The PDK used here is IHP SG13G2 with a modified .lib file: the timing, capacitance and power values were changed, while the .lef, .gds and wire RC files are unchanged. All results below are for the modified .lib, and differ from what the original PDK gives.

[src/rtl/dp_mem_responder_pkg.sv]
// Shared types and constants for the datapath memory responder.
// word_t is the common 32-bit bus type for addresses and data.
package dp_mem_responder_pkg;

    typedef logic [31:0] word_t;

    typedef enum logic [1:0] {
        IDLE,
        DACC,
        IACC,
        RESP
    } mem_resp_state_t;

    localparam word_t ERR_WORD_DEFAULT = 32'hBAD1BAD1;

endpackage

[src/rtl/dp_mem_responder_if.sv]
// Datapath request/response and RAM strobe bundle for dp_mem_responder.
// slave = responder view, master = datapath plus RAM model view.
interface dp_mem_responder_if;
    import dp_mem_responder_pkg::*;

    logic  imemREN;
    word_t imemaddr;
    logic  dmemREN;
    logic  dmemWEN;
    word_t dmemaddr;
    word_t dmemstore;
    logic  halt;
    logic  ihit;
    word_t imemload;
    logic  dhit;
    word_t dmemload;
    logic  ramREN;
    logic  ramWEN;
    word_t ramaddr;
    word_t ramstore;
    word_t ramload;
    logic  ramready;
    logic  err;

    modport slave (
        input  imemREN, imemaddr, dmemREN, dmemWEN, dmemaddr, dmemstore, halt,
        input  ramload, ramready,
        output ihit, imemload, dhit, dmemload,
        output ramREN, ramWEN, ramaddr, ramstore, err
    );

    modport master (
        output imemREN, imemaddr, dmemREN, dmemWEN, dmemaddr, dmemstore, halt,
        output ramload, ramready,
        input  ihit, imemload, dhit, dmemload,
        input  ramREN, ramWEN, ramaddr, ramstore, err
    );

endinterface

[src/rtl/dp_mem_responder_wait.sv]
// Access wait counter: cleared outside RAM accesses, counts each strobe cycle.
// tc is high while the count equals TIMEOUT-1 (the last cycle an access may wait).
module dp_mem_wait_counter #(
    parameter int unsigned TIMEOUT = 255
) (
    input  logic CLK,
    input  logic nRST,
    input  logic clr,
    input  logic en,
    output logic tc
);
    logic [15:0] cnt_q, cnt_d;

    always_comb begin
        cnt_d = cnt_q;
        if (clr) begin
            cnt_d = '0;
        end else if (en) begin
            cnt_d = cnt_q + 16'd1;
        end
    end

    always_ff @(posedge CLK or negedge nRST) begin
        if (!nRST) begin
            cnt_q <= '0;
        end else begin
            cnt_q <= cnt_d;
        end
    end

    assign tc = (cnt_q == 16'(TIMEOUT - 1));

endmodule

[src/rtl/dp_mem_responder.sv]
// Arbitrates datapath fetch and load/store requests onto one RAM port, data first.
// Hit pulses one cycle after ramready (or timeout); requests are ignored outside IDLE.
// DP_MEM_IBUF_EN adds a one-entry fetch buffer that answers repeat fetches without RAM.
module dp_mem_responder
    import dp_mem_responder_pkg::*;
#(
    parameter int unsigned TIMEOUT  = 255,
    parameter word_t       ERR_WORD = ERR_WORD_DEFAULT
) (
    input logic               CLK,
    input logic               nRST,
    dp_mem_responder_if.slave bus
);
    mem_resp_state_t state_q, state_d;
    word_t addr_q, addr_d;
    word_t store_q, store_d;
    logic  wr_q, wr_d;
    logic  isd_q, isd_d;
    word_t imemload_q, imemload_d;
    word_t dmemload_q, dmemload_d;
    logic  err_q, err_d;
    logic  in_acc;
    logic  tc;
`ifdef DP_MEM_IBUF_EN
    logic  ib_vld_q, ib_vld_d;
    word_t ib_tag_q, ib_tag_d;
    word_t ib_word_q, ib_word_d;
`endif

    assign in_acc = (state_q == DACC) || (state_q == IACC);

    dp_mem_wait_counter #(.TIMEOUT(TIMEOUT)) u_wait (
        .CLK  (CLK),
        .nRST (nRST),
        .clr  (!in_acc),
        .en   (in_acc),
        .tc   (tc)
    );

    always_comb begin
        state_d    = state_q;
        addr_d     = addr_q;
        store_d    = store_q;
        wr_d       = wr_q;
        isd_d      = isd_q;
        imemload_d = imemload_q;
        dmemload_d = dmemload_q;
        err_d      = err_q;
`ifdef DP_MEM_IBUF_EN
        ib_vld_d   = ib_vld_q;
        ib_tag_d   = ib_tag_q;
        ib_word_d  = ib_word_q;
`endif
        case (state_q)
            IDLE: begin
                if (bus.dmemREN || bus.dmemWEN) begin
                    addr_d  = bus.dmemaddr;
                    store_d = bus.dmemstore;
                    wr_d    = bus.dmemWEN;
                    isd_d   = 1'b1;
                    state_d = DACC;
`ifdef DP_MEM_IBUF_EN
                    if (bus.dmemWEN && ib_vld_q && (ib_tag_q == bus.dmemaddr)) begin
                        ib_vld_d = 1'b0;
                    end
`endif
                end else if (bus.imemREN && !bus.halt) begin
                    addr_d  = bus.imemaddr;
                    wr_d    = 1'b0;
                    isd_d   = 1'b0;
                    state_d = IACC;
`ifdef DP_MEM_IBUF_EN
                    if (ib_vld_q && (ib_tag_q == bus.imemaddr)) begin
                        imemload_d = ib_word_q;
                        state_d    = RESP;
                    end
`endif
                end
            end
            DACC, IACC: begin
                // ramready wins over a timeout landing on the same cycle
                if (bus.ramready) begin
                    state_d = RESP;
                    if (!wr_q) begin
                        if (isd_q) dmemload_d = bus.ramload;
                        else       imemload_d = bus.ramload;
                    end
`ifdef DP_MEM_IBUF_EN
                    if (!isd_q) begin
                        ib_vld_d  = 1'b1;
                        ib_tag_d  = addr_q;
                        ib_word_d = bus.ramload;
                    end
`endif
                end else if (tc) begin
                    state_d = RESP;
                    err_d   = 1'b1;
                    if (!wr_q) begin
                        if (isd_q) dmemload_d = ERR_WORD;
                        else       imemload_d = ERR_WORD;
                    end
                end
            end
            RESP:    state_d = IDLE;
            default: state_d = IDLE;
        endcase
    end

    always_ff @(posedge CLK or negedge nRST) begin
        if (!nRST) begin
            state_q    <= IDLE;
            addr_q     <= '0;
            store_q    <= '0;
            wr_q       <= 1'b0;
            isd_q      <= 1'b0;
            imemload_q <= '0;
            dmemload_q <= '0;
            err_q      <= 1'b0;
`ifdef DP_MEM_IBUF_EN
            ib_vld_q   <= 1'b0;
            ib_tag_q   <= '0;
            ib_word_q  <= '0;
`endif
        end else begin
            state_q    <= state_d;
            addr_q     <= addr_d;
            store_q    <= store_d;
            wr_q       <= wr_d;
            isd_q      <= isd_d;
            imemload_q <= imemload_d;
            dmemload_q <= dmemload_d;
            err_q      <= err_d;
`ifdef DP_MEM_IBUF_EN
            ib_vld_q   <= ib_vld_d;
            ib_tag_q   <= ib_tag_d;
            ib_word_q  <= ib_word_d;
`endif
        end
    end

    // Strobes decode only registered state, so datapath inputs never reach the RAM directly
    assign bus.ramREN   = (state_q == IACC) || ((state_q == DACC) && !wr_q);
    assign bus.ramWEN   = (state_q == DACC) && wr_q;
    assign bus.ramaddr  = addr_q;
    assign bus.ramstore = store_q;
    assign bus.ihit     = (state_q == RESP) && !isd_q;
    assign bus.dhit     = (state_q == RESP) && isd_q;
    assign bus.imemload = imemload_q;
    assign bus.dmemload = dmemload_q;
    assign bus.err      = err_q;

endmodule

[src/flat_wrapper.sv]
// flat-port wrapper written by rule: the top's interface ports become plain ports
module dp_mem_responder_flat import dp_mem_responder_pkg::*;
#(
    parameter int unsigned TIMEOUT  = 255,
    parameter word_t       ERR_WORD = ERR_WORD_DEFAULT
)
  (CLK, nRST, bus_imemREN, bus_imemaddr, bus_dmemREN, bus_dmemWEN, bus_dmemaddr, bus_dmemstore, bus_halt, bus_ramload, bus_ramready, bus_ihit, bus_imemload, bus_dhit, bus_dmemload, bus_ramREN, bus_ramWEN, bus_ramaddr, bus_ramstore, bus_err);
  dp_mem_responder_if bus_i ();
  input logic CLK;
  input logic nRST;
  input wire logic [$bits(bus_i.imemREN)-1:0] bus_imemREN;
  input wire logic [$bits(bus_i.imemaddr)-1:0] bus_imemaddr;
  input wire logic [$bits(bus_i.dmemREN)-1:0] bus_dmemREN;
  input wire logic [$bits(bus_i.dmemWEN)-1:0] bus_dmemWEN;
  input wire logic [$bits(bus_i.dmemaddr)-1:0] bus_dmemaddr;
  input wire logic [$bits(bus_i.dmemstore)-1:0] bus_dmemstore;
  input wire logic [$bits(bus_i.halt)-1:0] bus_halt;
  input wire logic [$bits(bus_i.ramload)-1:0] bus_ramload;
  input wire logic [$bits(bus_i.ramready)-1:0] bus_ramready;
  output wire logic [$bits(bus_i.ihit)-1:0] bus_ihit;
  output wire logic [$bits(bus_i.imemload)-1:0] bus_imemload;
  output wire logic [$bits(bus_i.dhit)-1:0] bus_dhit;
  output wire logic [$bits(bus_i.dmemload)-1:0] bus_dmemload;
  output wire logic [$bits(bus_i.ramREN)-1:0] bus_ramREN;
  output wire logic [$bits(bus_i.ramWEN)-1:0] bus_ramWEN;
  output wire logic [$bits(bus_i.ramaddr)-1:0] bus_ramaddr;
  output wire logic [$bits(bus_i.ramstore)-1:0] bus_ramstore;
  output wire logic [$bits(bus_i.err)-1:0] bus_err;
  assign bus_i.imemREN = bus_imemREN;
  assign bus_i.imemaddr = bus_imemaddr;
  assign bus_i.dmemREN = bus_dmemREN;
  assign bus_i.dmemWEN = bus_dmemWEN;
  assign bus_i.dmemaddr = bus_dmemaddr;
  assign bus_i.dmemstore = bus_dmemstore;
  assign bus_i.halt = bus_halt;
  assign bus_i.ramload = bus_ramload;
  assign bus_i.ramready = bus_ramready;
  assign bus_ihit = bus_i.ihit;
  assign bus_imemload = bus_i.imemload;
  assign bus_dhit = bus_i.dhit;
  assign bus_dmemload = bus_i.dmemload;
  assign bus_ramREN = bus_i.ramREN;
  assign bus_ramWEN = bus_i.ramWEN;
  assign bus_ramaddr = bus_i.ramaddr;
  assign bus_ramstore = bus_i.ramstore;
  assign bus_err = bus_i.err;
  dp_mem_responder #(.TIMEOUT(TIMEOUT), .ERR_WORD(ERR_WORD)) u_core (.CLK(CLK), .nRST(nRST), .bus(bus_i));
endmodule
[config.mk]
export PLATFORM = ihp-sg13g2
export DESIGN_NAME = dp_mem_responder_flat
export DESIGN_NICKNAME = d
export VERILOG_FILES = /design/src/rtl/dp_mem_responder_pkg.sv /design/src/rtl/dp_mem_responder_if.sv /design/src/rtl/dp_mem_responder_wait.sv /design/src/rtl/dp_mem_responder.sv /design/src/flat_wrapper.sv
export SDC_FILE = /design/constraint.sdc
export NUM_CORES = 1
export LEC_CHECK = 0
export ABC_AREA = 1
export BUFFER_PORTS_ARGS = -buffer_cell sg13g2_buf_2
export CORE_ASPECT_RATIO = 1.1
export CORE_MARGIN = 18
export CORE_UTILIZATION = 30
export CTS_CLUSTER_SIZE = 5
export DETAILED_ROUTE_END_ITERATION = 8
export LIB_FILES = /design/modified/sg13g2_stdcell_typ_1p20V_25C.lib
export MAX_ROUTING_LAYER = Metal4
export PLACE_DENSITY = 0.55
export SLEW_MARGIN = 10
export SYNTH_ARGS = -nofsm -noshare
export SYNTH_HDL_FRONTEND = slang
export SYNTH_HIERARCHICAL = 1
export SYNTH_SLANG_ARGS = --single-unit
[constraint.sdc]
create_clock -name CLK -period 1.7 [get_ports CLK]
set_input_delay 0.17 -clock CLK [delete_from_list [all_inputs] [get_ports CLK]]
set_output_delay 0.17 -clock CLK [all_outputs]
set_load 0.02 [all_outputs]
[ihp-sg13g2_excerpts/config.mk]
# Some lines of ihp-sg13g2/config.mk
# The design's config.mk overrides what is set with ?=.
export DONT_USE_CELLS += \
sg13g2_lgcp_1 \
sg13g2_sighold \
sg13g2_slgcp_1 \
sg13g2_dfrbp_2
export IO_PLACER_V ?= Metal2
export IO_PLACER_H ?= Metal3
export MIN_ROUTING_LAYER    ?= Metal2
export MAX_ROUTING_LAYER    ?= Metal5
[ihp-sg13g2_excerpts/tech.lef]
# Some lines of ihp-sg13g2/lef/sg13g2_tech.lef
LAYER Metal2
  TYPE ROUTING ;
  DIRECTION VERTICAL ;
  PITCH 0.48 ;
  WIDTH 0.20 ;
END Metal2
LAYER Metal3
  TYPE ROUTING ;
  DIRECTION HORIZONTAL ;
  PITCH 0.42 ;
  WIDTH 0.20 ;
END Metal3
LAYER Metal4
  TYPE ROUTING ;
  DIRECTION VERTICAL ;
  PITCH 0.48 ;
  WIDTH 0.20 ;
END Metal4
LAYER Metal5
  TYPE ROUTING ;
  DIRECTION HORIZONTAL ;
  PITCH 0.42 ;
  WIDTH 0.20 ;
END Metal5
# Some lines of ihp-sg13g2/lef/sg13g2_stdcell.lef
SITE CoreSite
  CLASS CORE ;
  SIZE 0.48 BY 3.78 ;
END CoreSite
[ihp-sg13g2_excerpts/setRC.tcl]
# Some lines of ihp-sg13g2/setRC.tcl
# Resistance in kohm and capacitance in pF, per um of wire. Final timing uses extracted values instead.
set_layer_rc -layer Metal2 -resistance 2.53519E-03 -capacitance 1.69121E-04
set_layer_rc -layer Metal3 -resistance 1.54329E-03 -capacitance 1.82832E-04
set_layer_rc -layer Metal4 -resistance 6.31424E-04 -capacitance 1.66454E-04
set_layer_rc -layer Metal5 -resistance 6.84051E-04 -capacitance 8.57431E-05
set_wire_rc -signal -resistance 2.07259E-03 -capacitance 1.73072E-04
set_wire_rc -clock -resistance 2.48603E-03 -capacitance 1.44812E-04
[ihp-sg13g2_excerpts/modified/cells.lib]
/* modified .lib (not the original values) */
/* Excerpt of the modified library that the flow read. It holds, for a selection of cell families,
   the type with the most instances after synthesis (run 1). Some cells of the worst setup path
   after synthesis (run 1) are included. Delay tables are given for some arcs of that path, cut to
   the rows and columns near its slews and loads. Further tables are examples, with their first few
   index points only. Everything else is left out. */
/* /design/modified/sg13g2_stdcell_typ_1p20V_25C.lib (modified) */
library (sg13g2_stdcell_typ_1p20V_25C) {
  delay_model : table_lookup;
  capacitive_load_unit (1,pf);
  leakage_power_unit : "1pW";
  time_unit : "1ns";
  voltage_unit : "1V";
  nom_voltage : 1.2;
  power_lut_template (POWER_7x7ds1) {
    variable_1 : input_transition_time;
    variable_2 : total_output_net_capacitance;
  }
  lu_table_template (TIMING_DELAY_7x7ds1) {
    variable_1 : input_net_transition;
    variable_2 : total_output_net_capacitance;
  }
  power_lut_template (passive_POWER_7x1ds1) {
    variable_1 : input_transition_time;
  }
  cell (sg13g2_a221oi_1) {
    area : 14.5152;
    cell_leakage_power : 97.8707;
    pin (Y) {
      direction : "output";
      function : "!((A1*A2)+(B1*B2)+C1)";
      max_capacitance : 0.3;
      timing () {
        related_pin : "A1";
        timing_sense : negative_unate;
        timing_type : combinational;
        cell_rise (TIMING_DELAY_7x7ds1) {
          index_1 ("0.0186, 0.0966, 0.174");
          index_2 ("0.001, 0.0234, 0.039");
          values ( \
            "0.105722, 0.304277, 0.440472", \
            "0.133786, 0.334422, 0.470956", \
            "0.153263, 0.357145, 0.493969" \
          );
        }
      }
    }
    pin (A1) {
      direction : "input";
      capacitance : 0.00293688;
    }
    pin (A2) {
      direction : "input";
      capacitance : 0.00297245;
    }
    pin (B1) {
      direction : "input";
      capacitance : 0.00289528;
    }
    pin (B2) {
      direction : "input";
      capacitance : 0.00299038;
    }
    pin (C1) {
      direction : "input";
      capacitance : 0.00282734;
    }
  }
  cell (sg13g2_and2_1) {
    area : 9.072;
    cell_leakage_power : 108.712;
    pin (X) {
      direction : "output";
      function : "(A*B)";
      max_capacitance : 0.3;
      timing () {
        related_pin : "A";
        timing_sense : positive_unate;
        timing_type : combinational;
        cell_rise (TIMING_DELAY_7x7ds1) {
          index_1 ("0.0186, 0.0966, 0.174");
          index_2 ("0.001, 0.0234, 0.039");
          values ( \
            "0.0649715, 0.13238, 0.175209", \
            "0.0965175, 0.16488, 0.207635", \
            "0.117219, 0.186391, 0.229367" \
          );
        }
      }
    }
    pin (A) {
      direction : "input";
      capacitance : 0.00282224;
    }
    pin (B) {
      direction : "input";
      capacitance : 0.00281509;
    }
  }
  cell (sg13g2_buf_16) {
    area : 45.36;
    pin (X) {
      direction : "output";
      function : "A";
      max_capacitance : 4.8;
      timing () {
        related_pin : "A";
        timing_sense : positive_unate;
        timing_type : combinational;
        cell_fall (TIMING_DELAY_7x7ds1) {
          index_1 ("0.0186, 0.0966");
          index_2 ("0.001, 0.3744");
          values ( \
            "0.0593355, 0.121786", \
            "0.0941476, 0.157815" \
          );
        }
      }
    }
    pin (A) {
      direction : "input";
      capacitance : 0.0160269;
    }
  }
  cell (sg13g2_buf_8) {
    area : 23.5872;
    cell_leakage_power : 360.199;
    pin (X) {
      direction : "output";
      function : "A";
      max_capacitance : 2.4;
      internal_power () {
        related_pin : "A";
        rise_power (POWER_7x7ds1) {
          index_1 ("0.0186, 0.0966, 0.174");
          index_2 ("0.001, 0.1872");
          values ( \
            "0.0509303, 0.0567551", \
            "0.049927, 0.0539576", \
            "0.050554, 0.053114" \
          );
        }
      }
    }
    pin (A) {
      direction : "input";
      capacitance : 0.00805183;
    }
  }
  cell (sg13g2_dfrbpq_1) {
    area : 48.9888;
    cell_leakage_power : 234.837;
    pin (Q) {
      direction : "output";
      function : "IQ";
      max_capacitance : 0.3;
      timing () {
        related_pin : "CLK";
        timing_sense : non_unate;
        timing_type : rising_edge;
        cell_rise (TIMING_DELAY_7x7ds1) {
          index_1 ("0.0186, 0.0966");
          index_2 ("0.001, 0.0234");
          values ( \
            "0.179759, 0.254789", \
            "0.222965, 0.298657" \
          );
        }
      }
    }
    pin (CLK) {
      direction : "input";
      capacitance : 0.00296356;
      internal_power () {
        rise_power (passive_POWER_7x1ds1) {
          index_1 ("0.0186, 0.0966, 0.174");
          values ( \
            "0.010384, 0.0100209, 0.0100457" \
          );
        }
      }
    }
    pin (D) {
      direction : "input";
      capacitance : 0.00151899;
    }
    pin (RESET_B) {
      direction : "input";
      capacitance : 0.00544273;
    }
    ff (IQ,IQN) {
      clear : "RESET_B'";
      clocked_on : "CLK";
      next_state : "D";
    }
  }
  cell (sg13g2_inv_1) {
    area : 5.4432;
    cell_leakage_power : 28.9815;
    pin (Y) {
      direction : "output";
      function : "!(A)";
      max_capacitance : 0.3;
      timing () {
        related_pin : "A";
        timing_sense : negative_unate;
        timing_type : combinational;
        cell_fall (TIMING_DELAY_7x7ds1) {
          index_1 ("0.0186, 0.0966, 0.174");
          index_2 ("0.001, 0.0234, 0.039");
          values ( \
            "0.0194861, 0.0707052, 0.104476", \
            "0.0388905, 0.115493, 0.152372", \
            "0.0493987, 0.148857, 0.192249" \
          );
        }
      }
    }
    pin (A) {
      direction : "input";
      capacitance : 0.00252336;
    }
  }
  cell (sg13g2_nand2_1) {
    area : 7.2576;
    cell_leakage_power : 56.0595;
    pin (Y) {
      direction : "output";
      function : "!(A*B)";
      max_capacitance : 0.3;
      internal_power () {
        related_pin : "B";
        rise_power (POWER_7x7ds1) {
          index_1 ("0.0186, 0.0966, 0.174");
          index_2 ("0.001, 0.0234");
          values ( \
            "0.00253196, 0.00272346", \
            "0.00233394, 0.00254677", \
            "0.00248495, 0.00246672" \
          );
        }
      }
    }
    pin (A) {
      direction : "input";
      capacitance : 0.00259734;
    }
    pin (B) {
      direction : "input";
      capacitance : 0.00268031;
    }
  }
  cell (sg13g2_nand2_2) {
    area : 10.8864;
    pin (Y) {
      direction : "output";
      function : "!(A*B)";
      max_capacitance : 0.6;
      timing () {
        related_pin : "A";
        timing_sense : negative_unate;
        timing_type : combinational;
        cell_rise (TIMING_DELAY_7x7ds1) {
          index_1 ("0.0186, 0.0966");
          index_2 ("0.001, 0.0468");
          values ( \
            "0.0141069, 0.0598182", \
            "0.0268906, 0.0892529" \
          );
        }
      }
    }
    pin (A) {
      direction : "input";
      capacitance : 0.00503246;
    }
    pin (B) {
      direction : "input";
      capacitance : 0.00514182;
    }
  }
  cell (sg13g2_nor2_1) {
    area : 7.2576;
    cell_leakage_power : 35.6571;
    pin (Y) {
      direction : "output";
      function : "!(A+B)";
      max_capacitance : 0.3;
    }
    pin (A) {
      direction : "input";
      capacitance : 0.00325353;
    }
    pin (B) {
      direction : "input";
      capacitance : 0.00312339;
    }
  }
  cell (sg13g2_nor2_2) {
    area : 10.8864;
    pin (Y) {
      direction : "output";
      function : "!(A+B)";
      max_capacitance : 0.3;
      timing () {
        related_pin : "B";
        timing_sense : negative_unate;
        timing_type : combinational;
        cell_fall (TIMING_DELAY_7x7ds1) {
          index_1 ("0.0966, 0.174");
          index_2 ("0.001, 0.0234, 0.039");
          values ( \
            "0.0282023, 0.0635464, 0.0798912", \
            "0.0354647, 0.0823907, 0.103298" \
          );
        }
      }
    }
    pin (A) {
      direction : "input";
      capacitance : 0.00620955;
    }
    pin (B) {
      direction : "input";
      capacitance : 0.00599662;
    }
  }
  cell (sg13g2_nor3_2) {
    area : 16.3296;
    pin (Y) {
      direction : "output";
      function : "!(A+B+C)";
      max_capacitance : 0.6;
      timing () {
        related_pin : "B";
        timing_sense : negative_unate;
        timing_type : combinational;
        cell_rise (TIMING_DELAY_7x7ds1) {
          index_1 ("0.0186, 0.0966");
          index_2 ("0.001, 0.0468");
          values ( \
            "0.0472292, 0.196658", \
            "0.0651478, 0.217896" \
          );
        }
      }
    }
    pin (A) {
      direction : "input";
      capacitance : 0.00616287;
    }
    pin (B) {
      direction : "input";
      capacitance : 0.00615443;
    }
    pin (C) {
      direction : "input";
      capacitance : 0.00596188;
    }
  }
  cell (sg13g2_nor4_1) {
    area : 10.8864;
    pin (Y) {
      direction : "output";
      function : "!(A+B+C+D)";
      max_capacitance : 0.3;
      timing () {
        related_pin : "C";
        timing_sense : negative_unate;
        timing_type : combinational;
        cell_rise (TIMING_DELAY_7x7ds1) {
          index_1 ("0.0186, 0.0966");
          index_2 ("0.001, 0.0234");
          values ( \
            "0.0712709, 0.26612", \
            "0.0887432, 0.284983" \
          );
        }
      }
    }
    pin (A) {
      direction : "input";
      capacitance : 0.00319582;
    }
    pin (B) {
      direction : "input";
      capacitance : 0.00321321;
    }
    pin (C) {
      direction : "input";
      capacitance : 0.00318039;
    }
    pin (D) {
      direction : "input";
      capacitance : 0.00303087;
    }
  }
  cell (sg13g2_o21ai_1) {
    area : 9.072;
    cell_leakage_power : 79.7832;
    pin (Y) {
      direction : "output";
      function : "!((A1+A2)*B1)";
      max_capacitance : 0.3;
      timing () {
        related_pin : "A1";
        timing_sense : negative_unate;
        timing_type : combinational;
        cell_rise (TIMING_DELAY_7x7ds1) {
          index_1 ("0.0186, 0.0966, 0.174");
          index_2 ("0.001, 0.0234");
          values ( \
            "0.0655047, 0.219154", \
            "0.0934413, 0.250911", \
            "0.111606, 0.27809" \
          );
        }
      }
    }
    pin (A1) {
      direction : "input";
      capacitance : 0.00384357;
    }
    pin (A2) {
      direction : "input";
      capacitance : 0.00380828;
    }
    pin (B1) {
      direction : "input";
      capacitance : 0.00365898;
    }
  }
}
# results with the modified .lib
* Word level (Yosys, flattened, before mapping)
Index checks and enable logic that the tools add are counted.
Storage, ports and cells: output and inout port bits 133, logic and storage cells 63, register bits after elaboration 149
Operators by class: bitwise gates (word level) 3, eq/ne operators 6, add/sub/neg operators 1, muxes and demuxes 23, reduce and logical (&&, ||, !) cells 21
Operators with widths (number):
- 2-to-1 mux 32 bit | 14
- adder 16 x 1 -> 16 bit, second input constant | 1
- == test 16 x 8 -> 1 bit, second input constant | 1
- 2-to-1 mux 16 bit | 1
- 2-to-1 mux 2 bit | 4
- AND reduction 4 bit | 2
- one-hot mux 2 bit (3 select lines) | 1
- AND reduction 2 bit | 3
- logical AND 1 bit | 5
- == test 2 bit, second input constant | 2
- nonzero test 2 bit | 2
- zero test 1 bit | 3
- logical OR 1 bit | 3
- 2-to-1 mux 1 bit | 3
- != test 3 x 1 -> 1 bit, second input constant | 1
- != test 3 x 2 -> 1 bit, second input constant | 1
- inverter 1 bit | 3
- AND reduction 3 bit | 1
- == test 2 x 1 -> 1 bit, second input constant | 1
- zero test 2 bit | 1
- OR reduction 2 bit | 1

* Longest topological paths before layout
Gate-level depths: netlist (run 1).
depth in word-level cells 5, depth in mapped cells 14, mapped depth without buffers 12

* By module
Netlist (run 1), hierarchy kept.
Modules (own cells, without submodules):
- dp_mem_responder | instances 1, area an instance 12209.1 sq um, cells an instance 724
- dp_mem_wait_counter | instances 1, area an instance 1567.6 sq um, cells an instance 110

* Worst setup path after synthesis (run 1)
Ideal clock, no wire load.
path type register to register, from register u_core.u_wait.cnt_q[4], to register u_core.dmemload_q[23], in the netlist u_core/bus.dmemload[23], path slack 0.622 ns, setup time 0.134 ns, path buffers 2, stages on the path, launching flop included 12, arrival 0.944 ns, data required time 1.566 ns, cells stage by stage dfrbpq_1 -> inv_1 -> nor3_2 -> inv_1 -> nor4_1 -> nor2_2 -> nor2b_2 -> nand3_1 -> buf_8 -> buf_16 -> nand2_2 -> nand2_1
Between the ends: longest elaborated chain between the ends 3
Ends and longest elaborated chain:
- start: declaration | RTL line dp_mem_responder_wait.sv:12 | logic [15:0] cnt_q, cnt_d;
- start signal: assignment | RTL line dp_mem_responder_wait.sv:27 | cnt_q <= cnt_d;
- == test 16 x 8 -> 1 bit | RTL line dp_mem_responder_wait.sv:31 | assign tc = (cnt_q == 16'(TIMEOUT - 1));
- via u_core.tc | RTL line dp_mem_responder.sv:23 | logic tc;
- nonzero test 2 bit (no line)
- AND reduction 4 bit (no line)
- end signal: assignment | RTL line dp_mem_responder.sv:131 | dmemload_q <= dmemload_d;
- end: declaration | RTL line dp_mem_responder.sv:20 | word_t dmemload_q, dmemload_d;
The timed path passes the listed nets, and every way through them passes these cells. A chain may end at the register's enable or synchronous reset.

* Worst setup path in the final report (run 1)
from register u_core.u_wait.cnt_q[5], to register u_core.imemload_q[12], in the netlist u_core/bus.imemload[12]
Between the ends: longest elaborated chain between the ends 3
Ends and longest elaborated chain:
- == test 16 x 8 -> 1 bit | RTL line dp_mem_responder_wait.sv:31
- via u_core.tc | RTL line dp_mem_responder.sv:23
- nonzero test 2 bit (no line)
- AND reduction 4 bit (no line)
- end signal: assignment | RTL line dp_mem_responder.sv:130 | imemload_q <= imemload_d;
- end: declaration | RTL line dp_mem_responder.sv:19 | word_t imemload_q, imemload_d;
The timed path passes the listed nets, and every way through them passes these cells.

* Cells and area after synthesis (run 1), for the excerpt's cell types
Instances and area:
- nand2_1 | number 206, area of all instances 1495.1 sq um
- dfrbpq_1 | number 149, area of all instances 7299.3 sq um
- inv_1 | number 68, area of all instances 370.1 sq um
- nand2_2 | number 64, area of all instances 696.7 sq um
- o21ai_1 | number 34, area of all instances 308.4 sq um
- buf_8 | number 24, area of all instances 566.1 sq um
- nor2_1 | number 18, area of all instances 130.6 sq um
- nor2_2 | number 7, area of all instances 76.2 sq um
- buf_16 | number 6, area of all instances 272.2 sq um
- nor3_2 | number 3, area of all instances 49.0 sq um
- nor4_1 | number 2, area of all instances 21.8 sq um
- a221oi_1 | number 1, area of all instances 14.5 sq um
- and2_1 | number 1, area of all instances 9.1 sq um
- other types (14) | number 251, area of all instances 2467.6 sq um
- all cells | number 834, area of all instances 13776.7 sq um

* Worst setup path after synthesis (run 1), arc by arc
Ideal clock, no wire load.
Start of the path: path type register to register, clock arrival at the launching flip-flop 0.0000 ns
Arcs:
- dfrbpq_1 | timing arc CLK -> Q, transitions rise -> rise, input slew 0.0000 ns, output load 0.0086 pF, arc delay 0.1948 ns, arrival at the output 0.1948 ns
- inv_1 | timing arc A -> Y, transitions rise -> fall, input slew 0.0532 ns, output load 0.0092 pF, arc delay 0.0510 ns, arrival at the output 0.2458 ns
- nor3_2 | timing arc B -> Y, transitions fall -> rise, input slew 0.0396 ns, output load 0.0080 pF, arc delay 0.0751 ns, arrival at the output 0.3209 ns
- inv_1 | timing arc A -> Y, transitions rise -> fall, input slew 0.0656 ns, output load 0.0156 pF, arc delay 0.0745 ns, arrival at the output 0.3954 ns
- nor4_1 | timing arc C -> Y, transitions fall -> rise, input slew 0.0598 ns, output load 0.0090 pF, arc delay 0.1500 ns, arrival at the output 0.5453 ns
- nor2_2 | timing arc B -> Y, transitions rise -> fall, input slew 0.1542 ns, output load 0.0116 pF, arc delay 0.0544 ns, arrival at the output 0.5997 ns
- nor2b_2 | timing arc A -> Y, transitions fall -> rise, input slew 0.0372 ns, output load 0.0138 pF, arc delay 0.0545 ns, arrival at the output 0.6542 ns
- nand3_1 | timing arc B -> Y, transitions rise -> fall, input slew 0.0561 ns, output load 0.0079 pF, arc delay 0.0751 ns, arrival at the output 0.7293 ns
- buf_8 | timing arc A -> X, transitions fall -> fall, input slew 0.0634 ns, output load 0.0524 pF, arc delay 0.0965 ns, arrival at the output 0.8258 ns
- buf_16 | timing arc A -> X, transitions fall -> fall, input slew 0.0341 ns, output load 0.0495 pF, arc delay 0.0744 ns, arrival at the output 0.9001 ns
- nand2_2 | timing arc A -> Y, transitions fall -> rise, input slew 0.0241 ns, output load 0.0028 pF, arc delay 0.0168 ns, arrival at the output 0.9170 ns
- nand2_1 | timing arc B -> Y, transitions rise -> fall, input slew 0.0238 ns, output load 0.0015 pF, arc delay 0.0269 ns, arrival at the output 0.9438 ns
End of the path: arrival 0.9438 ns, data required time 1.5659 ns, path slack 0.6221 ns

# results with the modified .lib
==> results.cfg, run 1 <==
[power]
vdd_drop_max_mv = 21.19
power_uw = 17840
power_density_nw_per_um2 = 980.2
p_leak_uw = 0.8755

[worst_setup_path]
reg2reg_depth = 11
regToRegEndpoint = u_core/bus.imemload[12]
critPathArrivalTime_ps = 1710
crit_type = flop to flop
worstPathRequired_ps = 1900
path_max_fanout = 7
ff2ff_setup_slack_ps = 190
crit_chain = nand2_1 -> nor3_2 -> inv_1 -> nor4_2 -> nor2_2 -> nor2b_2 -> buf_1 -> buf_1 -> buf_1 -> nand4_1 -> nand2_1
reg2reg_from = u_core/u_wait/cnt_q[5]
worst_path_max_delay_cell = dfrbpq_1
critPathMostFrequentCell = buf_1
max_stage_delay_ps = 220
cp-end-kind = flop
start_kind = flop

[global_route]
antenna_found_initial = 0
grt_max_degree = 17
overflow = 0
grt_pass1_wl_um = 51020
grt_pass1_vias = 7461
grt.total_usage_pct = 9.732

[clock_tree]
cts_buffer_depth = 3
htreeDepth = 5
cts_root_buf = buf_8
clkSlewWorstSetupHoldPaths_ps = 20
clk_latency_ps = 330
cts_buffers = 49
cts_tree = done
cts_sinks = 149
cts_setup_buffers = 0

[route]
routed-via-count = 6801
route.final.wire_length_um = 33610
ant_nets = 0
drtIter0Drc = 224
drt_drc_violations_left = 0
dr.pass1.iters = 4
viasPerCell = 5.450
drt-wirelength-per-cell_um = 26.93

[timing]
period_needed_ps = 1511
holdWs_ps = 22.54
slew_headroom_pct = 89.66
hold_viol = 0
drv_slew = 0
clock.fmax_mhz = 661.9
post-route-period-util_pct = 88.87
fin_skew_ps = 4.414
tightestPinTransition_ps = 259.2
fin_tns_setup_ps = 0
drv_fanout = 1
rsz0062_at_grt = no
setup_viol = 0

[cells_and_area]
syn2layout_area_growth_pct = 32.11
layout_commonest_cell = buf_2
most-common-layout-cells = buf_2, nand2_1, dfrbpq_1
final_nets = 1374
finish.utilization_pct = 40.00
layout-drive-gt1-share_pct = 33.33
antennaDiodeCount = 0
stdcell_area_um2 = 18200

[min_path]
hold_path_class = input pin to flop
worstHoldPathCells = 3
hold_end = u_core/bus.ramstore[10]
min-delay-start = bus_dmemstore[10]

[outcome]
violations = fanout limit
status = finished, violations left

[yosys]
ys_types = 27
yosysWarnings = 5
postSynthNetCount = 969
ys_seq_elements = 149
syn-cell-area_um2 = 13780
synth_cells = 834
ys_seq_area_share_pct = 52.98
syn_area_per_cell_um2 = 16.52

[die]
die_area_um2 = 62660
die_x_um = 240.3
start_util_pct = 30.28
pin_count = 268
die_h_um = 260.8
core_area_um2 = 45500
rows = 59
taps = 0

[run]
cap_violations = 0

[placement]
dp_hpwl_um = 26530
globalplace.congestion = 0.7435
numPortBuffers = 267
post_dp_cell_area_um2 = 15920
Yosys cell counts:
cell	n	area share, %
nand2b_1	85	5.6
nor2_2	7	0.55
buf_4	2	0.21
dfrbpq_1	149	53
nand3_1	6	0.40
o21ai_1	34	2.2
and2_1	1	0.066
buf_2	13	0.86
nand2b_2	2	0.21
nor3_2	3	0.36
nor3_1	10	0.66
nor4_1	2	0.16
nor2b_1	8	0.53
inv_2	2	0.11
nor2_1	18	0.95
nand2_2	64	5.1
buf_16	6	2.0
a21oi_1	1	0.066
inv_4	1	0.079
inv_1	68	2.7
buf_8	24	4.1
nor2b_2	2	0.18
nand3b_1	3	0.28
a221oi_1	1	0.11
buf_1	16	0.84
nand4_1	100	7.9
nand2_1	206	11
worst max path at each step:
stage	startpoint	endpoint	slack [ps]	cells after the start
2_1_floorplan	u_core/u_wait/cnt_q[4]	u_core/bus.dmemload[23]	620	11
3_3_place_gp	u_core/u_wait/cnt_q[4]	u_core/bus.dmemload[14]	250	11
3_5_place_dp	u_core/u_wait/cnt_q[5]	u_core/bus.imemload[12]	160	11
4_1_cts	u_core/u_wait/cnt_q[4]	u_core/bus.imemload[12]	150	11
5_1_grt	u_core/u_wait/cnt_q[4]	u_core/bus.dmemload[14]	50	11
6_report	u_core/u_wait/cnt_q[5]	u_core/bus.imemload[12]	190	11
cells by family (layout without fill, tap and decap cells):
family / count (synthesis) / in the layout / synth area share, %
flops: 149 / 149 / 52.98
buf+inv: 132 / 546 / 10.87
compound gates: 36 / 36 / 2.410
simple gates: 517 / 517 / 33.74
report_power, final:
group / internal (uW) / total [uW] / switching, uW
logic: 2480 / 5350 / 2870
registers: 6460 / 7080 / 620
clock network: 4160 / 5410 / 1250
total: 13100 / 17800 / 4740
flip-flops by register name (all words and copies together) (netlist names):
signal,cells
u_core/bus.dmemload,32
u_core/bus.imemload,32
u_core/bus.ramaddr,32
u_core/bus.ramstore,32
u_core/u_wait/cnt_q,16
u_core/state_q,2
u_core/bus.err,1
u_core/isd_q,1
u_core/wr_q,1
layer usage:
metal   track usage (%)  vias to the layer above  wire length, um
Metal2            16.04                     3107            16930
Metal4         0.006934                        0              238
Metal3            12.41                       56            16440
Metal1                -                     3638                -
Metal5                -                        -                0
critical path: cells and delay by family (launching register included):
family | cells | cell delay (ps)
simple gates | 7 | 590
flops | 1 | 220
buf+inv | 4 | 580
per-stage QoR:
step,worst slack (ps),cells
3_5_place_dp,161.3,1151
3_3_place_gp,252.7,1151
2_1_floorplan,622.1,834
6_report,189.2,1248
5_1_grt,48.23,1248
4_1_cts,148.6,1248
area by class of cell:
class,instances,area (um^2)
timing repair buffer,415,3850
inverter,71,395.5
fill,2859,27300
multi-input combinational,553,4991
clock buffer,60,1664
sequential,149,7299
what timing repair did:
item | CTS | global route
endpoints found under the hold margin | 37 | 0
hold buffers | 37 | 0
gates resized for setup | 0 | 1
setup endpoints to repair | 0 | 4
Note: power is estimated with default switching activity, not from simulation.
==> run 2: changes to the inputs <==
--- a/config.mk
+++ b/config.mk
@@ -10,11 +10,11 @@
 export CORE_ASPECT_RATIO = 1.1
 export CORE_MARGIN = 18
 export CORE_UTILIZATION = 30
-export CTS_CLUSTER_SIZE = 5
 export DETAILED_ROUTE_END_ITERATION = 8
 export LIB_FILES = /design/modified/sg13g2_stdcell_typ_1p20V_25C.lib
 export MAX_ROUTING_LAYER = Metal4
 export PLACE_DENSITY = 0.55
+export SKIP_LAST_GASP = 1
 export SLEW_MARGIN = 10
 export SYNTH_ARGS = -nofsm -noshare
 export SYNTH_HDL_FRONTEND = slang
==> constraint.sdc (replaced) <==
create_clock -name CLK -period 1.6 [get_ports CLK]
set_input_delay 0.16 -clock CLK [delete_from_list [all_inputs] [get_ports CLK]]
set_output_delay 0.16 -clock CLK [all_outputs]
set_load 0.02 [all_outputs]
# results with the modified .lib
==> run 2 against run 1 <==
The run still ends with fanout limit unresolved. Power grew 7.2%. Setup slack gained 7.6 ps. Maximum frequency grew 7.7%. Sequential power grew 6.1%. Non-clock buffer count grew 45. Critical endpoint is now u_core/bus.imemload[0]. Clock skew grew 7.3 ps. Highest routed layer unchanged. Cell count grew 3.6%. Register-to-register slack is essentially flat. Critical path type unchanged. Combinational power grew 9.2%. First-iteration DRC count grew 43%.
==> results.cfg, run 2 (same netlist as run 1, synthesis figures left out) <==
[outcome]
status = finished, violations left
violations = fanout limit

[placement]
globalplace.congestion = 0.7329
numPortBuffers = 267
post_dp_cell_area_um2 = 15940
placed_cells = 1150
dp_hpwl_um = 26470

[cells_and_area]
multi_input_area_um2 = 4981
syn2layout_area_growth_pct = 37.51
fill_cells = 2830
seq_area_um2 = 7299
final_nets = 1419
stdcell_area_um2 = 18940
most-common-layout-cells = buf_2, nand2_1, dfrbpq_1
stdcell_count = 1293
finish.utilization_pct = 41.64
layout-drive-gt1-share_pct = 32.56
antennaDiodeCount = 0
layout_commonest_cell = buf_2

[worst_setup_path]
cp-end-kind = flop
critPathArrivalTime_ps = 1620
worstPathRequired_ps = 1810
start_kind = flop
path_max_fanout = 8
crit_chain = nand2_1 -> nor3_2 -> inv_1 -> nor4_1 -> nor2_2 -> nor2b_2 -> buf_1 -> buf_1 -> nand4_1 -> nand2_1
critPathBufInv = 3
crit_family = simple AND/OR/NAND/NOR gates
max_stage_delay_ps = 220
worst_path_max_delay_cell = dfrbpq_1
crit_type = flop to flop

[global_route]
grt_max_degree = 17
grt_pass1_wl_um = 51580
overflow = 0
grt_pass1_vias = 7575
grt.total_usage_pct = 9.870
antenna_found_initial = 0

[clock_tree]
htreeDepth = 5
cts_buffer_depth = 3
clk_latency_ps = 340
cts_tree = done
cts_buffers = 49
cts_root_buf = buf_8
clkSlewWorstSetupHoldPaths_ps = 30
cts_sinks = 149

[run]
cap_violations = 0

[timing]
drv_slew = 0
tightestPinTransition_ps = 248.3
fin_skew_ps = 11.76
drv_fanout = 1
slew_headroom_pct = 90.10
rsz0062_at_grt = yes
clock.fmax_mhz = 712.6
fin_tns_setup_ps = 0
setup_viol = 0
period_needed_ps = 1403
post-route-period-util_pct = 87.70
hold_viol = 0

[die]
die_x_um = 240.3
die_area_um2 = 62660
start_util_pct = 30.28
pin_count = 268
rows = 59
core_area_um2 = 45500
taps = 0
die_h_um = 260.8

[route]
route.final.wire_length_um = 34480
routed-via-count = 7045
viasPerCell = 5.449
drt-wirelength-per-cell_um = 26.67
drt_drc_violations_left = 0
drtIter0Drc = 321
dr.pass1.iters = 4
drt-metal2-wl_um = 17110
dr_wl_metal4_um = 564
ant_nets = 0
wl_metal3_um = 16810

[power]
switchingPower_uw = 5064
switching_share_pct = 26.48
p_int_uw = 14060
p_leak_uw = 0.8615
power_uw = 19130
combinationalPowerShare_pct = 30.6
p_clk_share_pct = 30.2
power_density_nw_per_um2 = 1010
p_seq_share_pct = 39.2
vdd_drop_max_mv = 18.49

[min_path]
hold_path_class = input pin to flop
## run 2: worst paths after layout
check	start	endpoint	slack, ps	depth (start not counted)
worst max-delay path	u_core/u_wait/cnt_q[5]	u_core/bus.imemload[0]	200	10
worst max register to register	u_core/u_wait/cnt_q[5]	u_core/bus.imemload[0]	200	10
worst min register to register	u_core/bus.ramaddr[1]	u_core/bus.ramaddr[1]	290	2
worst min-delay path	bus_dmemaddr[12]	u_core/bus.ramaddr[12]	20	4
min in group asynchronous	nRST	u_core/bus.dmemload[30]	170	2
max in group asynchronous	nRST	u_core/bus.imemload[11]	980	4
## run 2: cell type report
type,instances,area share [%]
clock buffers,60,8.783
inverters,71,2.088
multi-input cells,553,26.29
flip-flops and latches,149,38.53
repair buffers,460,24.31
## run 2: timing repair
action,in CTS,in global routing
gates resized for setup,0,1
endpoints found under the hold margin,54,32
setup buffers,0,3
endpoints found under the setup margin,0,7
hold buffers,55,25
## run 2: power groups by stage
stage / clock, uW / sequential, uW / combinational [uW]
finish: 5780 / 7510 / 5840
global route: 6040 / 7650 / 6360
CTS: 5830 / 7540 / 5820
detailed placement: 0 / 7550 / 5700
global placement: 0 / 7580 / 5610
floorplan: 0 / 8230 / 3140
## run 2: per-layer routing
metal	global-route usage (%)	vias up	part of all wire [%]
Metal1	-	3710	-
Metal2	16.10	3245	50
Metal3	12.58	90	49
Metal4	0.1872	0	1.6
Metal5	-	-	0
## run 2: per-stage QoR
| stage | worst slack, ps | hold WS [ps] |
|---|---|---|
| floorplan | 522.1 | 246.7 |
| CTS | 165.2 | 0.04249 |
| detailed placement | 174.4 | 282.8 |
| global route | -5.858 | 0.1885 |
| finish | 196.8 | 18.66 |
| global placement | 230.2 | 281.2 |
## run 2: worst min-delay path: cells and delay by family
kind,cells,cell delay [ps]
AND/OR/NAND/NOR,3,110
buffers and inverters,1,50
==> run 3: changes to the inputs <==
--- a/config.mk
+++ b/config.mk
@@ -13,7 +13,7 @@
 export DETAILED_ROUTE_END_ITERATION = 8
 export LIB_FILES = /design/modified/sg13g2_stdcell_typ_1p20V_25C.lib
 export MAX_ROUTING_LAYER = Metal4
-export PLACE_DENSITY = 0.55
+export PLACE_DENSITY = 0.59
 export SKIP_LAST_GASP = 1
 export SLEW_MARGIN = 10
 export SYNTH_ARGS = -nofsm -noshare
# results with the modified .lib
==> run 3 against run 2 <==
The flow still finishes with violations (fanout limit). Die area is the same. Core utilization shrank 1.0 points. Sequential share of layout area grew 1.0 points. Highest routed layer unchanged. Clock skew shrank 5.6 ps. Flip-flop and latch count is the same. Critical path depth grew 1. Setup slack lost 14 ps. Critical endpoint is now u_core/bus.imemload[27]. Clock-buffer cell count is the same. Routed wire length shrank 1.5%. Clock power is essentially flat. Worst hold slack lost 4.8 ps.
==> results.cfg, run 3 (same netlist as run 1, synthesis figures left out) <==
[clock_tree]
cts_root_buf = buf_8
clk_latency_ps = 330
cts_buffers = 49
cts_setup_buffers = 0
cts_buffer_depth = 3
clkSlewWorstSetupHoldPaths_ps = 20
htreeDepth = 5
cts_sinks = 149
cts_tree = done

[route]
viasPerCell = 5.482
dr.pass1.iters = 4
routed-via-count = 6929
route.final.wire_length_um = 33970
ant_nets = 0
drtIter0Drc = 323
drt_drc_violations_left = 0
drt-wirelength-per-cell_um = 26.88

[timing]
drv_fanout = 1
slew_headroom_pct = 90.06
clock.fmax_mhz = 705.5
period_needed_ps = 1417
tightestPinTransition_ps = 249.3
drv_slew = 0
fin_skew_ps = 6.134
hold_viol = 0
post-route-period-util_pct = 88.58
setup_viol = 0
rsz0062_at_grt = no
fin_tns_setup_ps = 0

[worst_setup_path]
worstPathRequired_ps = 1800
max_stage_delay_ps = 220
ff2ff_setup_slack_ps = 180
path_max_fanout = 8
crit_type = flop to flop
crit_family = buffers and inverters
reg2reg_depth = 11
critPathBufInv = 5
worst_path_max_delay_cell = dfrbpq_1
reg2reg_from = u_core/u_wait/cnt_q[4]
critPathArrivalTime_ps = 1620
cp-end-kind = flop
crit_chain = inv_1 -> nor3_2 -> inv_1 -> nor4_2 -> nor2_2 -> nor2b_2 -> buf_1 -> buf_2 -> buf_1 -> nand4_1 -> nand2_1
regToRegEndpoint = u_core/bus.imemload[27]
start_kind = flop

[min_path]
hold_path_class = input pin to flop
min-delay-start = bus_dmemWEN
worstHoldPathCells = 3
hold_end = u_core/wr_q

[power]
power_density_nw_per_um2 = 1034
switchingPower_uw = 5070
p_leak_uw = 0.8732
p_seq_share_pct = 39.3
vdd_drop_max_mv = 16.49
p_clk_share_pct = 30.1
switching_share_pct = 26.55
p_int_uw = 14020
combinationalPowerShare_pct = 30.6

[die]
die_area_um2 = 62660
rows = 59
taps = 0
pin_count = 268
core_area_um2 = 45500
die_x_um = 240.3
die_h_um = 260.8
start_util_pct = 30.28

[cells_and_area]
antennaDiodeCount = 0
layout-drive-gt1-share_pct = 33.39
final_nets = 1390
most-common-layout-cells = buf_2, nand2_1, dfrbpq_1
layout_commonest_cell = buf_2
syn2layout_area_growth_pct = 34.04
fill_cells = 2829
finish.utilization_pct = 40.59

[global_route]
metal3_usage_pct = 12.10
grt_pass1_wl_um = 51660
grt_pass1_vias = 7607
gr-usage-metal2_pct = 16.68
grt.total_usage_pct = 9.853
grt.busiest_layer = Metal2
grt_max_degree = 17
grt.metal4_usage_pct = 0.1525
overflow = 0
antenna_found_initial = 0

[placement]
numPortBuffers = 267
globalplace.congestion = 0.7158
dp_hpwl_um = 26710

[outcome]
status = finished, violations left
violations = fanout limit

[run]
cap_violations = 0
-- run 3: cell count changes in the layout (fill, tap and decap cells not counted), sizes merged --
cell / change
dlygate4sd3: -30
buf: +1
-- run 3: cell type report --
type / count / area [um^2] / share of cell area [%]
Sequential cell: 149 / 7299 / 39.53
Clock buffer: 60 / 1664 / 9.010
Multi-Input combinational cell: 553 / 4991 / 27.03
Timing Repair Buffer: 431 / 4117 / 22.29
Inverter: 71 / 395.5 / 2.142
-- run 3: power groups by stage --
stage | Sequential (uW) | Combinational, uW | Clock [uW]
floorplan | 8230 | 3140 | 0
global placement | 7560 | 5680 | 0
detailed placement | 7540 | 5750 | 0
CTS | 7530 | 5890 | 5810
global route | 7640 | 6370 | 6000
finish | 7510 | 5840 | 5750
-- run 3: worst max path at each step --
stage	depth (start not counted)	end	slack, ps	start
after floorplan	11	u_core/bus.dmemload[23]	520	u_core/u_wait/cnt_q[4]
after global placement	11	u_core/bus.imemload[28]	190	u_core/u_wait/cnt_q[4]
after detailed placement	11	u_core/bus.imemload[27]	170	u_core/u_wait/cnt_q[4]
after CTS	11	u_core/bus.imemload[27]	150	u_core/u_wait/cnt_q[4]
after global routing	11	u_core/bus.imemload[28]	20	u_core/u_wait/cnt_q[4]
final	11	u_core/bus.imemload[27]	180	u_core/u_wait/cnt_q[4]
-- run 3: worst reg2reg max path: cells and delay by family, from the launching register on --
family	cells	stage delay, ps
buffers and inverters	5	590
and+or+nand+nor	6	480
DFF	1	220
-- run 3: per-layer routing --
layer / vias to the layer above / wire length, um
Metal1: 3675 / -
Metal2: 3181 / 17420
Metal4: 0 / 433
Metal5: - / 0
Metal3: 73 / 16120
-- run 3: repair_timing --
item,CTS,global route
endpoints found under the hold margin,39,4
hold buffers,46,4
resized for setup,0,1
setup endpoints to repair,0,7
-- run 3: stage by stage --
step | instances | worst slack, ps | total power, uW | cell area, um^2 | hold slack, ps
after floorplan | 834 | 522.1 | 11360 | 13780 | 246.7
after global placement | 1154 | 194.5 | 13230 | 15980 | 281.8
after detailed placement | 1154 | 166.6 | 13290 | 15980 | 283.9
after CTS | 1260 | 150.5 | 19230 | 18390 | 0.2082
after global routing | 1264 | 18.38 | 20010 | 18470 | 1.349
final | 1264 | 182.7 | 19090 | 18470 | 13.90
